$ cat config.mk
export PLATFORM = ihp-sg13g2
export DESIGN_NAME = fm_sb_freeze_ctrl
export DESIGN_NICKNAME = d
export VERILOG_FILES = /design/src/rtl/fm_sb_pkg.sv /design/src/rtl/fm_sb_freeze_fsm.sv /design/src/rtl/fm_sb_freeze_ctrl.sv
export SDC_FILE = /design/constraint.sdc
export NUM_CORES = 1
export LEC_CHECK = 0
export ABC_AREA = 1
export BUFFER_PORTS_ARGS = -buffer_cell sg13g2_buf_1
export CAP_MARGIN = 20
export CORE_MARGIN = 24
export CORE_UTILIZATION = 60
export DETAILED_ROUTE_END_ITERATION = 10
export GPL_TIMING_DRIVEN = 1
export PLACE_DENSITY = 0.83
export REMOVE_ABC_BUFFERS = 1
export SYNTH_ARGS = -nofsm -noshare
export SYNTH_HDL_FRONTEND = slang
export SYNTH_HIERARCHICAL = 1
export SYNTH_SLANG_ARGS = --single-unit
export TNS_END_PERCENT = 1
$ cat constraint.sdc
create_clock -name clk_hs -period 1.9 [get_ports clk_hs]
set_input_delay 0.095 -clock clk_hs [delete_from_list [all_inputs] [get_ports clk_hs]]
set_output_delay 0.095 -clock clk_hs [all_outputs]
set_load 0.02 [all_outputs]
$ cat src/rtl/fm_sb_pkg.sv
// -----------------------------------------------------------------------------
// fm_sb_pkg
// Shared definitions for the fast-monitoring spy buffer freeze control:
// the per-buffer capture state encoding and the default counter width.
// -----------------------------------------------------------------------------
package fm_sb_pkg;

    // Default width of the post-trigger depth and the write/post counters.
    localparam int unsigned FM_SB_CNT_W = 16;

    // Per-buffer capture state; encodings are visible on state_o.
    typedef enum logic [1:0] {
        FM_SB_IDLE   = 2'b00,
        FM_SB_ARMED  = 2'b01,
        FM_SB_POST   = 2'b10,
        FM_SB_FROZEN = 2'b11
    } fm_sb_frz_state_t;

endpackage : fm_sb_pkg

$ cat src/rtl/fm_sb_freeze_fsm.sv
// -----------------------------------------------------------------------------
// fm_sb_freeze_fsm
// Capture sequencer for a single spy buffer: arm -> trigger -> post-trigger
// word count -> freeze -> release.
//
// Ports:
//   clk_hs        in   monitored-data clock
//   rst_hs        in   synchronous active-high reset
//   arm_i         in   single-cycle arm strobe
//   trig_i        in   single-cycle trigger (already combined sw/ext)
//   release_i     in   single-cycle release/abort strobe, highest priority
//   wr_vld_i      in   spy buffer write enable
//   post_depth_i  in   post-trigger word count, latched at trigger
//   freeze_o      out  freeze to the spy buffer (state == FROZEN)
//   state_o       out  raw state register
//   trig_pos_o    out  write count latched at trigger
// -----------------------------------------------------------------------------
module fm_sb_freeze_fsm
    import fm_sb_pkg::*;
#(
    parameter int unsigned CNT_W = FM_SB_CNT_W
) (
    input  logic             clk_hs,
    input  logic             rst_hs,
    input  logic             arm_i,
    input  logic             trig_i,
    input  logic             release_i,
    input  logic             wr_vld_i,
    input  logic [CNT_W-1:0] post_depth_i,
    output logic             freeze_o,
    output logic [1:0]       state_o,
    output logic [CNT_W-1:0] trig_pos_o
);

    localparam logic [CNT_W-1:0] ONE = CNT_W'(1);

    fm_sb_frz_state_t state_q;
    logic [CNT_W-1:0] wr_cnt_q;
    logic [CNT_W-1:0] post_cnt_q;
    logic [CNT_W-1:0] depth_q;
    logic [CNT_W-1:0] trig_pos_q;

    always_ff @(posedge clk_hs) begin
        if (rst_hs) begin
            state_q    <= FM_SB_IDLE;
            wr_cnt_q   <= '0;
            post_cnt_q <= '0;
            depth_q    <= '0;
            trig_pos_q <= '0;
        end else if (release_i) begin
            state_q <= FM_SB_IDLE;
        end else begin
            unique case (state_q)
                FM_SB_IDLE: begin
                    // Arm wins over a coincident trigger: the trigger is dropped.
                    if (arm_i) begin
                        state_q  <= FM_SB_ARMED;
                        wr_cnt_q <= '0;
                    end
                end
                FM_SB_ARMED: begin
                    if (wr_vld_i && (wr_cnt_q != '1)) begin
                        wr_cnt_q <= wr_cnt_q + ONE;
                    end
                    if (trig_i) begin
                        // Position is the count before this cycle's write.
                        trig_pos_q <= wr_cnt_q;
                        depth_q    <= post_depth_i;
                        post_cnt_q <= '0;
                        state_q    <= (post_depth_i == '0) ? FM_SB_FROZEN : FM_SB_POST;
                    end
                end
                FM_SB_POST: begin
                    if (wr_vld_i) begin
                        post_cnt_q <= post_cnt_q + ONE;
                        if (post_cnt_q == (depth_q - ONE)) begin
                            state_q <= FM_SB_FROZEN;
                        end
                    end
                end
                FM_SB_FROZEN: begin
                    state_q <= FM_SB_FROZEN;
                end
                default: begin
                    state_q <= FM_SB_IDLE;
                end
            endcase
        end
    end

    // Freeze is a pure decode of the state register, so it rises in the
    // first cycle after the completing edge without an extra flop.
    assign freeze_o   = (state_q == FM_SB_FROZEN);
    assign state_o    = state_q;
    assign trig_pos_o = trig_pos_q;

endmodule : fm_sb_freeze_fsm

$ cat src/rtl/fm_sb_freeze_ctrl.sv
// -----------------------------------------------------------------------------
// fm_sb_freeze_ctrl
// Freeze sequencer for TOTAL_SB spy buffers; one independent capture FSM per
// buffer. Gates the shared external trigger per buffer and packs outputs.
//
// Ports:
//   clk_hs         in   monitored-data clock (only clock)
//   rst_hs         in   synchronous active-high reset
//   arm_i          in   [TOTAL_SB]        per-buffer arm strobe
//   sw_trig_i      in   [TOTAL_SB]        per-buffer software trigger
//   ext_trig_i     in   1                 shared external trigger
//   ext_trig_en_i  in   [TOTAL_SB]        per-buffer external trigger enable
//   release_i      in   [TOTAL_SB]        per-buffer release/abort strobe
//   post_depth_i   in   [CNT_W]           post-trigger depth, shared
//   wr_vld_i       in   [TOTAL_SB]        per-buffer write enable
//   freeze_o       out  [TOTAL_SB]        freeze to the spy buffers
//   state_o        out  [2*TOTAL_SB]      buffer i at [2i+1:2i]
//   trig_pos_o     out  [CNT_W*TOTAL_SB]  buffer i at [CNT_W*(i+1)-1:CNT_W*i]
// -----------------------------------------------------------------------------
module fm_sb_freeze_ctrl
    import fm_sb_pkg::*;
#(
    parameter int unsigned TOTAL_SB = 2,
    parameter int unsigned CNT_W    = FM_SB_CNT_W
) (
    input  logic                      clk_hs,
    input  logic                      rst_hs,
    input  logic [TOTAL_SB-1:0]       arm_i,
    input  logic [TOTAL_SB-1:0]       sw_trig_i,
    input  logic                      ext_trig_i,
    input  logic [TOTAL_SB-1:0]       ext_trig_en_i,
    input  logic [TOTAL_SB-1:0]       release_i,
    input  logic [CNT_W-1:0]          post_depth_i,
    input  logic [TOTAL_SB-1:0]       wr_vld_i,
    output logic [TOTAL_SB-1:0]       freeze_o,
    output logic [2*TOTAL_SB-1:0]     state_o,
    output logic [CNT_W*TOTAL_SB-1:0] trig_pos_o
);

    logic [TOTAL_SB-1:0] trig;

    assign trig = sw_trig_i | ({TOTAL_SB{ext_trig_i}} & ext_trig_en_i);

    for (genvar i = 0; i < int'(TOTAL_SB); i++) begin : g_sb
        fm_sb_freeze_fsm #(
            .CNT_W (CNT_W)
        ) u_fsm (
            .clk_hs       (clk_hs),
            .rst_hs       (rst_hs),
            .arm_i        (arm_i[i]),
            .trig_i       (trig[i]),
            .release_i    (release_i[i]),
            .wr_vld_i     (wr_vld_i[i]),
            .post_depth_i (post_depth_i),
            .freeze_o     (freeze_o[i]),
            .state_o      (state_o[2*i +: 2]),
            .trig_pos_o   (trig_pos_o[CNT_W*i +: CNT_W])
        );
    end

endmodule : fm_sb_freeze_ctrl

Word level (Yosys, flattened, before mapping)
Cells that the tools add are included.
{"block": "word_totals", "in_bits": 29, "regBits": 132, "out_inout_bits": 38, "wordCells": 82}
{"block": "classes", "muxes": 23, "n_addsub": 6, "eq_ne": 20, "reduce_logical": 19, "bitwise_logic": 4}
{"op": "$mux 16", "count": 8}
{"op": "$pmux 16 s2", "count": 4}
{"op": "$add 16x1->16 const B", "count": 4}
{"op": "$eq 16x16->1", "count": 2}
{"op": "$ne 16x16->1 const B", "count": 2}
{"op": "$sub 16x1->16 const B", "count": 2}
{"op": "$reduce_and 4->1", "count": 6}
{"op": "$logic_not 16->1", "count": 1}
{"op": "$mux 2", "count": 8}
{"op": "$pmux 2 s4", "count": 2}
{"op": "$ne 2x2->1 const B", "count": 6}
{"op": "$eq 2x2->1 const B", "count": 4}
{"op": "$ne 2x1->1 const B", "count": 4}
{"op": "$reduce_bool 2->1", "count": 4}
{"op": "$reduce_and 3->1", "count": 2}
{"op": "$eq 2x1->1 const B", "count": 2}
{"op": "$logic_not 2->1", "count": 2}
{"op": "$reduce_or 2->1", "count": 2}
{"op": "$and 2x2->2", "count": 1}
{"op": "$logic_and 1x1->1", "count": 2}
{"op": "$not 1->1", "count": 2}
{"op": "$or 2x2->2", "count": 1}
{"op": "$mux 1", "count": 1}

Longest topological paths before layout
Gate-level depths: netlist of run 1.
{"block": "logic_depth", "ltp_word": 5, "ltp_mapped": 21, "ltp_nobuf": 20}

Hierarchy
The synthesis of run 1 kept the hierarchy.
{"mod": "fm_sb_freeze_fsm at g_sb[0].u_fsm", "area_each_um2": 6604.3, "n_inst": 1, "cells_each": 476, "seq_area_each_um2": 3233.3}
{"mod": "fm_sb_freeze_fsm at g_sb[1].u_fsm", "area_each_um2": 6486.4, "n_inst": 1, "cells_each": 462, "seq_area_each_um2": 3233.3}
{"mod": "fm_sb_freeze_ctrl", "area_each_um2": 58.1, "n_inst": 1, "cells_each": 6, "seq_area_each_um2": 0.0}

Worst setup path after synthesis of run 1
Ideal clock, no wire load.
{"block": "synth_timing", "path_kind": "register -> register", "start": "register g_sb[0].u_fsm.wr_cnt_q[1]", "end": "register g_sb[0].u_fsm.wr_cnt_q[0]", "required_time_ns": 1.780, "period_less_slack_ns": 1.727, "arrival_ns": 1.607, "path_stages_with_launch": 22, "setup_slack_ns": 0.173, "path_buffers": 2, "setup_time_ns": 0.120, "cell_sequence": "dfrbpq_1 nand2_2 nor2_2 nand2_2 nor2_2 nand2_2 nor2_2 nand2_2 nor2_2 nand2_2 nor2_2 nand2_2 nor2_2 nand2_2 nor2_2 nand2_1 nand4_1 buf_4 nand2_2 buf_4 o21ai_1 nor2_1"}
{"block": "synth_via", "elab_chain_len": 4}
{"element": "start, declared", "line_no": "fm_sb_freeze_fsm.sv:38", "source": "logic [CNT_W-1:0] wr_cnt_q;"}
{"element": "start signal, assigned", "line_no": "fm_sb_freeze_fsm.sv:63", "source": "wr_cnt_q <= wr_cnt_q + ONE;"}
{"element": "$ne 16x16->1", "line_no": "fm_sb_freeze_fsm.sv:62", "source": "if (wr_vld_i && (wr_cnt_q != '1)) begin"}
{"element": "$logic_and 1x1->1", "line_no": "fm_sb_freeze_fsm.sv:62"}
{"element": "$ne 2x1->1 (no line)"}
{"element": "$reduce_and 4->1 (no line)"}
Every way passes these cells.
A chain may end at the register's enable or synchronous reset.

Worst setup path after layout of run 1
{"block": "layout_timing", "start": "register g_sb[0].u_fsm.wr_cnt_q[0]", "end": "register g_sb[0].u_fsm.wr_cnt_q[6]"}
{"block": "layout_via", "elab_chain_len": 4, "elab_cells_between_ends": 7, "classes_between": "1 x add/sub; 2 x eq/ne; 2 x mux; 2 x reduce/logical"}
{"element": "branches (longest 4 deep; another with $add 16x1->16)"}
Several ways; the timed one is not identified. The select of a mux whose other input is x is not followed.

==> impl_metrics.toml, run 1 <==
[timing]
period_share = 1.07
setup_ws_ns = -0.127
finalMaxSlewViolations = 0
finalClockSkew_ns = 0.00800
max_slew_margin = 0.884
rsz0062_at_grt = "true"
setup_violations = 18
worst_pin_slew_ns = 0.290
fmax_mhz = 493
finalCriticalPeriod_ns = 2.03
hold_slack_ns = 0.0364
hold_viol = 0
drv_fanout = 1

[hold_path]
hp-class = "input pin to flip-flop"

[setup_path]
critPathLaunchType = "flip-flop"
cp-end-kind = "flip-flop"
slowest_stage = "dfrbpq_2"
max_stage_delay_ns = 0.20
path_class = "flip-flop to flip-flop"
required_ns = 2.13
worstPathArrival_ns = 2.26
cp_cell_sequence = "nand2_2 > nor2_2 > nand2_2 > nor2_2 > nand2_2 > nor2_2 > nand2_2 > nor2_2 > nand2_2 > nor2_2 > nand2_2 > nor2_2 > nand2_2 > nor2_2 > nand2_2 > nand4_1 > buf_4 > nand3_1 > a21oi_1"
critPathMostFrequentCell = "nand2_2"
crit_path_max_fanout = 8

[floorplanning]
core_sq_mm = 0.0212
start_util = 0.619
io_pins = 67
dieArea_sq_mm = 0.0384
num_tap_cells = 0
die_h_um = 196
rows = 38
die_x_um = 196

[synthesis]
synth_warnings = 5
ys_ff_latch = 132
synth_seq_area_share = 0.492
synth_cells = 944
ys_types = 27
dominantRegCellSynth = "dfrbpq_1"
synth.avg_cell_area_sq_um = 13.9
synth_area_sq_mm = 0.0131

[route]
first_pass_iters = 5
viasPerCell = 5.63
ant_nets = 0
first_iter_violations = 494
wl_per_cell_um = 21.2
vias = 7227
drc = 0
drt_wl_total_um = 27300

[cts]
ctsHtreeMaxLevel = 5
tritoncts = "done"
cts_made_buffers = 49
cts_buffer_depth = 3
root_buffer = "buf_8"
clk_latency_ns = 0.37
cts.sinks = 132
clkTransAtPathRegs_ns = 0.03

[grt]
grt_remaining_overflow = 0
grt.total_usage = 0.0911
grt_pass1_wl_um = 41800
grt_pass1_vias = 6900
grt_max_degree = 17
grt_antenna_before_repair = 0

[layout]
antenna_cells = 0
drive_gt1_frac = 0.102
num-nets-final = 1310
fin_area_sq_mm = 0.0171
areaGrowthSynthToFinish_pct = 29.8

[place]
placed_area_sq_mm = 0.0148
portBuffers = 66
post-place-ws_ns = -0.0376
gp_congestion = 0.540
dpl.hpwl_um = 18800

[run]
maxCapViolations = 0

[power_and_ir_drop]
power.density_mw_per_mm2 = 478
p_leak_nw = 374
ir_worst_vdd_v = 0.00866

[outcome]
violations = "fanout limit, setup timing"
status = "complete, but fails checks"
-- layout make-up --
class	instances	area, sq um
multi-input combinational	643	5750
sequential	132	6480
timing repair buffer	189	1610
clock buffer	49	1500
fill	859	4170
clock inverter	4	21.8
tie	132	958
inverter	134	742
-- cell usage after synthesis (4+ instances only) --
cell | instances | area [sq um]
dfrbpq_1 | 132 | 6470
inv_1 | 131 | 713
nand2_1 | 129 | 936
nor2_1 | 112 | 813
a21oi_1 | 99 | 898
o21ai_1 | 77 | 699
nor3_1 | 61 | 553
nand3_1 | 51 | 463
buf_1 | 28 | 203
nand2_2 | 22 | 240
xnor2_1 | 21 | 305
nor2_2 | 16 | 174
nand4_1 | 12 | 131
nand2b_1 | 11 | 99.8
nor2b_1 | 8 | 72.6
nor4_1 | 8 | 87.1
a22oi_1 | 4 | 43.4
xor2_1 | 4 | 58.1
-- cell families (layout without fill, tap and decap cells) --
| logic type | count (synthesis) | in the layout | share of synthesized area |
|---|---|---|---|
| other cells | 2 | 132 | 0.00110 |
| flops | 132 | 132 | 0.492 |
| compound gates | 180 | 180 | 0.125 |
| buf+inv | 167 | 376 | 0.0760 |
| simple gates | 438 | 438 | 0.279 |
| xor+xnor | 25 | 25 | 0.0276 |
-- layer usage --
| layer | wire length [um] | vias up | track usage | share of wire |
|---|---|---|---|---|
| Metal1 | - | 3727 | - | - |
| Metal2 | 14400 | 3237 | 0.234 | 0.53 |
| Metal3 | 11400 | 261 | 0.139 | 0.42 |
| Metal4 | 1430 | 2 | 0.00206 | 0.052 |
| Metal5 | 7 | - | 0 | 0.00026 |
-- registers in the layout, indices dropped and copies added (netlist names) --
signal	flops
g_sb.u_fsm/wr_cnt_q	32
g_sb.u_fsm/post_cnt_q	32
g_sb.u_fsm/depth_q	32
g_sb.u_fsm/trig_pos_o	32
g_sb.u_fsm/state_o	4
-- per-stage QoR --
stage / power, mW / setup TNS (ns) / util / std cells
CTS: 8.13 / -0.0417 / 0.784 / 1247
detailed placement: 4.60 / -0.118 / 0.698 / 1174
global placement: 4.58 / 0 / 0.698 / 1174
floorplan: 4.40 / -39.92 / - / 1041
global route: 8.41 / -5.62 / 0.804 / 1283
finish: 8.16 / -1.68 / 0.804 / 1283
-- worst max-delay path: cells and delay by family, from the launching register on --
family | cells | cell delay [ns]
flip-flops | 1 | 0.20
buffers and inverters | 1 | 0.15
AND/OR/NAND/NOR | 17 | 1.44
AO/OA/AOI/OAI | 1 | 0.09
-- where the power goes --
group / internal [mW] / switching, mW
sequential: 3.90 / 0.0447
combinational: 0.268 / 0.442
clock: 2.50 / 1.01
-- placed cells by master (no fill, tap or decap), types with 17 or more instances in the layout --
cell           count
dfrbpq_1         126
nor3_1            54
inv_1            133
a21oi_1           99
buf_1            156
nor2_1           105
nand2_2           24
buf_8             35
o21ai_1           77
tiehi            132
xnor2_1           21
dlygate4sd3_1     17
nand3_1           51
nand2_1          127
nor2_2            23
-- final timing paths --
check | to | depth (start not counted) | from | slack [ns]
setup / recovery | g_sb[0].u_fsm/wr_cnt_q[6] | 19 | g_sb[0].u_fsm/wr_cnt_q[0] | -0.13
setup reg to reg | g_sb[0].u_fsm/wr_cnt_q[6] | 19 | g_sb[0].u_fsm/wr_cnt_q[0] | -0.13
hold / removal | g_sb[1].u_fsm/state_o[0] | 6 | sw_trig_i[1] | 0.04
hold reg to reg | g_sb[1].u_fsm/wr_cnt_q[14] | 2 | g_sb[1].u_fsm/wr_cnt_q[14] | 0.30
-- repair_timing --
action,in CTS,in global routing
endpoints found under the setup margin,30,42
pin swaps,1,26
endpoints found under the hold margin,28,0
hold buffers,17,0
setup buffers,3,36
resized for setup,5,36
(Power assumes the default switching activity.)
==> run 2, diff against run 1 <==
--- a/config.mk
+++ b/config.mk
@@ -9,10 +9,10 @@
 export BUFFER_PORTS_ARGS = -buffer_cell sg13g2_buf_1
 export CAP_MARGIN = 20
 export CORE_MARGIN = 24
-export CORE_UTILIZATION = 60
+export CORE_UTILIZATION = 54
 export DETAILED_ROUTE_END_ITERATION = 10
-export GPL_TIMING_DRIVEN = 1
-export PLACE_DENSITY = 0.83
+export GPL_TIMING_DRIVEN = 0
+export PLACE_DENSITY = 0.78
 export REMOVE_ABC_BUFFERS = 1
 export SYNTH_ARGS = -nofsm -noshare
 export SYNTH_HDL_FRONTEND = slang
==> constraint.sdc (replaced) <==
create_clock -name clk_hs -period 1.85 [get_ports clk_hs]
set_input_delay 0.0925 -clock clk_hs [delete_from_list [all_inputs] [get_ports clk_hs]]
set_output_delay 0.0925 -clock clk_hs [all_outputs]
set_load 0.02 [all_outputs]
==> run 2 against run 1 <==
Effect of this change:
- the flow still finishes with violations (fanout limit, setup timing)
- fmax up 1.1%
- clock power up 4%
- combinational power up 9.7%
- clock skew down 0.0026 ns
- count of clock-buffer cells in the layout unchanged
- register-to-register slack worse by 0.03 ns
- worst setup slack worse by 0.028 ns
- design area up 2.1%
- non-clock buffer count up 24
- via count down 0.37%
- critical endpoint is now g_sb[0].u_fsm/wr_cnt_q[14]
- largest power group unchanged
==> impl_metrics.toml, run 2 (synthesized netlist as in run 1, its figures left out) <==
[outcome]
status = "complete, but fails checks"
violations = "fanout limit, setup timing"

[timing]
hold_viol = 0
setup_violations = 27
period_share = 1.08
fmax_mhz = 499
setup_ws_ns = -0.154
finalCriticalPeriod_ns = 2.00
drv_fanout = 1
worst_pin_slew_ns = 0.247
finalMaxSlewViolations = 0
finalClockSkew_ns = 0.00539
hold_slack_ns = 0.0284
max_slew_margin = 0.902
setup_tns_ns = -2.11
rsz0062_at_grt = "true"

[setup_path]
cp_cell_sequence = "nand2_2 > nor2_2 > nand2_2 > nor2_2 > nand2_2 > nor2_2 > nand2_2 > nor2_2 > nand2_2 > nor2_2 > nand2_2 > nor2_2 > nand2_2 > nor2_2 > nand2_2 > nand4_1 > buf_1 > buf_2 > buf_1 > buf_1 > nand3_1 > a21oi_2"
cp-end-kind = "flip-flop"
critPathLaunchType = "flip-flop"
crit_path_max_fanout = 3
critPathMostFrequentCell = "nand2_2"
worstPathArrival_ns = 2.24
path_class = "flip-flop to flip-flop"
required_ns = 2.09
slowest_stage = "dfrbpq_2"
worst-path-buf-inv = 4
path_delay_family = "simple AND/OR/NAND/NOR gates"
max_stage_delay_ns = 0.19

[grt]
grt_max_degree = 17
grt_pass1_wl_um = 44600
grt_antenna_before_repair = 0
grt_pass1_vias = 7108
grt.total_usage = 0.0902
grt_remaining_overflow = 0

[route]
first_iter_violations = 443
route.metal3.wl_um = 11800
top_layer_used = "Metal4"
wl_metal4_um = 1240
metal2Wirelength_um = 15200
vias = 7200
drc = 0
first_pass_iters = 4
wl_per_cell_um = 21.6
viasPerCell = 5.51
drt_wl_total_um = 28300
ant_nets = 0

[layout]
fin_area_sq_mm = 0.0174
antenna_cells = 0
num-nets-final = 1334
final_common_cell = "buf_1"
drive_gt1_frac = 0.125
areaGrowthSynthToFinish_pct = 32.6
final_util = 0.739
final_cell_mix = "164 x buf_1, 132 x inv_1, 132 x tiehi, 120 x nand2_1, 120 x dfrbpq_1"

[floorplanning]
num_tap_cells = 0
core_sq_mm = 0.0236
start_util = 0.557
die_h_um = 204
rows = 40
die_x_um = 204
dieArea_sq_mm = 0.0416
io_pins = 67

[place]
gp_congestion = 0.542
placed_area_sq_mm = 0.0147
dpl.hpwl_um = 19000
portBuffers = 66

[cts]
cts.sinks = 132
cts_buffer_depth = 3
tritoncts = "done"
ctsHtreeMaxLevel = 5
root_buffer = "buf_8"
clkTransAtPathRegs_ns = 0.03
cts_made_buffers = 49
clk_latency_ns = 0.37

[power_and_ir_drop]
p_leak_nw = 503
power.density_mw_per_mm2 = 486
p_total_mw = 8.48
ir_worst_vdd_v = 0.00919

[run]
maxCapViolations = 0

[hold_path]
hp-class = "input pin to flip-flop"
[run 2: cell types whose count changed in the layout (fill, tap and decap cells not counted), moves of 4 or more]
cell / previous run / this run
a21oi_1: 99 / 95
a21oi_2: 0 / 4
buf_1: 156 / 164
buf_2: 9 / 15
buf_4: 5 / 9
dfrbpq_1: 126 / 120
dfrbpq_2: 6 / 12
nand2_1: 127 / 120
nand2_2: 24 / 31
[run 2: worst min-delay path, cell delays in order]
cell and delay (ns):
buf_1 0.06, nand2_2 0.05, nand2_2 0.03, inv_1 0.04, nand2_1 0.04, a21oi_1 0.05
[run 2: final timing paths]
| path | start | end | slack, ns | depth (start not counted) |
|---|---|---|---|---|
| max reg2reg | g_sb[0].u_fsm/wr_cnt_q[1] | g_sb[0].u_fsm/wr_cnt_q[14] | -0.15 | 22 |
| min reg2reg | g_sb[1].u_fsm/wr_cnt_q[12] | g_sb[1].u_fsm/wr_cnt_q[12] | 0.29 | 2 |
| max | g_sb[0].u_fsm/wr_cnt_q[1] | g_sb[0].u_fsm/wr_cnt_q[14] | -0.15 | 22 |
| min | ext_trig_en_i[0] | g_sb[0].u_fsm/state_o[0] | 0.03 | 6 |
[run 2: layer usage]
layer	track usage	up-vias
Metal1	-	3768
Metal2	0.231	3212
Metal3	0.138	220
Metal4	0.00169	0
Metal5	0	-
[run 2: stage by stage]
stage          cells  setup slack, ns
6_report        1307           -0.154
4_1_cts         1293          -0.0979
3_5_place_dp    1165           -0.572
3_3_place_gp    1107            -2.02
5_1_grt         1307           -0.301
2_1_floorplan   1041           -0.953
[run 2: what timing repair did]
action | 4_1_cts | 5_1_grt
setup buffers | 57 | 15
gates cloned | 0 | 0
endpoints found under the hold margin | 34 | 0
hold buffers | 20 | 0
endpoints found under the setup margin | 94 | 69
gates resized for setup | 48 | 36
pin swaps | 24 | 28
[run 2: layout make-up]
class	instances	area (sq um)
clock buffer	49	1500
clock inverter	4	21.8
fill	1037	6160
inverter	134	740
multi-input combinational	643	5800
sequential	132	6490
tie	132	958
timing repair buffer	213	1920
[run 2: power by group]
group | switching [mW] | total [mW] | internal (mW)
Clock | 1.08 | 3.64 | 2.57
Combinational | 0.463 | 0.779 | 0.317
Sequential | 0.0487 | 4.05 | 4.01
Total | 1.59 | 8.48 | 6.89
==> run 3, diff against run 2 <==
--- a/config.mk
+++ b/config.mk
@@ -14,6 +14,7 @@
 export GPL_TIMING_DRIVEN = 0
 export PLACE_DENSITY = 0.78
 export REMOVE_ABC_BUFFERS = 1
+export SKIP_LAST_GASP = 1
 export SYNTH_ARGS = -nofsm -noshare
 export SYNTH_HDL_FRONTEND = slang
 export SYNTH_HIERARCHICAL = 1
==> run 3 against run 2 <==
Effect of this change:
- the run still ends with fanout limit, setup timing unresolved
- fmax increased by 0.84%
- count of clock-buffer cells in the layout unchanged
- final cell count increased by 0.15%
- sequential power barely moved
- total power fell by 0.24%
- clock power hardly changed
- core utilization down 0.53 points
- routed wire length decreased by 0.89%
- hold slack about the same
- critical endpoint is now g_sb[0].u_fsm/wr_cnt_q[10]
==> impl_metrics.toml, run 3 (synthesized netlist as in run 1, its figures left out) <==
[outcome]
status = "complete, but fails checks"
violations = "fanout limit, setup timing"

[layout]
num-nets-final = 1336
antenna_cells = 0
final_common_cell = "buf_1"
final_cell_mix = "178 x buf_1, 133 x inv_1, 132 x tiehi, 124 x dfrbpq_1, 123 x nand2_1"
fin_area_sq_mm = 0.0173
drive_gt1_frac = 0.105
areaGrowthSynthToFinish_pct = 31.6

[timing]
finalCriticalPeriod_ns = 1.99
fmax_mhz = 503
max_slew_margin = 0.902
setup_ws_ns = -0.138
rsz0062_at_grt = "true"
period_share = 1.07
finalMaxSlewViolations = 0
worst_pin_slew_ns = 0.246
hold_viol = 0
finalClockSkew_ns = 0.00564
hold_slack_ns = 0.0288
setup_tns_ns = -2.55
drv_fanout = 1
setup_violations = 39

[setup_path]
rr_startpoint = "g_sb[0].u_fsm/wr_cnt_q[1]"
reg2reg_setup_slack_ns = -0.14
required_ns = 2.10
worstReg2RegEnd = "g_sb[0].u_fsm/wr_cnt_q[10]"
crit_path_max_fanout = 8
worstPathArrival_ns = 2.23
max_stage_delay_ns = 0.20
crit_path_start = "g_sb[0].u_fsm/wr_cnt_q[1]"
cp-end-kind = "flip-flop"
critPathLaunchType = "flip-flop"
reg2regPathDepth = 22
cp_cell_sequence = "nand2_2 > nor2_2 > nand2_2 > nor2_2 > nand2_2 > nor2_2 > nand2_2 > nor2_2 > nand2_2 > nor2_2 > nand2_2 > nor2_2 > nand2_2 > nor2_2 > nand2_2 > nand4_1 > buf_2 > nand2_2 > buf_8 > buf_8 > o21ai_1 > nor2_1"
path_class = "flip-flop to flip-flop"
slowest_stage = "dfrbpq_2"
critPathMostFrequentCell = "nand2_2"

[floorplanning]
die_h_um = 204
core_sq_mm = 0.0236
dieArea_sq_mm = 0.0416
rows = 40
die_x_um = 204
num_tap_cells = 0
start_util = 0.557
io_pins = 67

[cts]
root_buffer = "buf_8"
cts.sinks = 132
cts_buffer_depth = 3
tritoncts = "done"
ctsHtreeMaxLevel = 5
cts_made_buffers = 49
clk_latency_ns = 0.37
clkTransAtPathRegs_ns = 0.03

[place]
dpl.hpwl_um = 19000
placed_area_sq_mm = 0.0147
gp_congestion = 0.542
portBuffers = 66
post-place-ws_ns = -0.572

[power_and_ir_drop]
power.density_mw_per_mm2 = 489
p_leak_nw = 505
ir_worst_vdd_v = 0.00919
p_total_mw = 8.45

[route]
drc = 0
viasPerCell = 5.52
wl_per_cell_um = 21.4
first_iter_violations = 490
vias = 7226
ant_nets = 0
first_pass_iters = 4
drt_wl_total_um = 28000

[grt]
grt_antenna_before_repair = 0
grt.total_usage = 0.0895
grt_max_degree = 17
grt_remaining_overflow = 0
grt_pass1_vias = 7080
grt_pass1_wl_um = 44400

[run]
maxCapViolations = 0

[hold_path]
holdPathEnd = "g_sb[0].u_fsm/state_o[0]"
holdPathStages = 6
hp-class = "input pin to flip-flop"
min_from = "ext_trig_en_i[0]"
run 3: changes by cell type in the layout (fill, tap and decap cells not counted), moves of 4 or more:
cell / delta
buf_1: +14
dfrbpq_2: -4
dfrbpq_1: +4
buf_4: -4
buf_2: -6
run 3: area by class of cell:
class | count | area (sq um)
tie cells | 132 | 958
fillers | 1055 | 6280
repair buffers | 215 | 1840
flip-flops and latches | 132 | 6480
inverters | 134 | 738
multi-input cells | 643 | 5760
clock buffers | 49 | 1500
clock inverters | 4 | 21.8
run 3: report_power, final:
part | switching [mW] | internal, mW
clock | 1.08 | 2.57
combinational | 0.456 | 0.304
sequential | 0.0482 | 4.00
run 3: critical path, delay by kind of cell (launching register included):
kind | cells | cell delay [ns]
flops | 1 | 0.20
compound gates | 1 | 0.11
simple gates | 18 | 1.25
buf+inv | 3 | 0.30
run 3: through the flow:
step / util / instances
after floorplan: - / 1041
after global placement: 0.607 / 1107
after detailed placement: 0.624 / 1165
after CTS: 0.727 / 1293
after global routing: 0.734 / 1309
final: 0.734 / 1309
run 3: how the worst max path moves through the flow:
stage	endpoint	cells after the start	slack (ns)
floorplan	g_sb[0].u_fsm/depth_q[10]	9	-0.95
global placement	g_sb[0].u_fsm/depth_q[8]	9	-2.02
detailed placement	g_sb[0].u_fsm/post_cnt_q[14]	18	-0.57
CTS	g_sb[0].u_fsm/wr_cnt_q[10]	22	-0.1
global route	g_sb[1].u_fsm/state_o[0]	16	-0.29
finish	g_sb[0].u_fsm/wr_cnt_q[10]	22	-0.14
run 3: metal layers:
layer / wire length [um] / global-route usage / vias up / part of all wire
Metal5: 0 / 0 / - / 0
Metal4: 1380 / 0.00169 / 0 / 0.049
Metal3: 11700 / 0.138 / 241 / 0.42
Metal1: - / - / 3773 / -
Metal2: 14900 / 0.229 / 3212 / 0.53
run 3: repair_timing:
item | CTS | global route
setup buffers | 57 | 17
pin swaps | 22 | 25
endpoints found under the setup margin | 94 | 93
gates resized for setup | 35 | 15
hold buffers | 20 | 0
endpoints found under the hold margin | 34 | 0
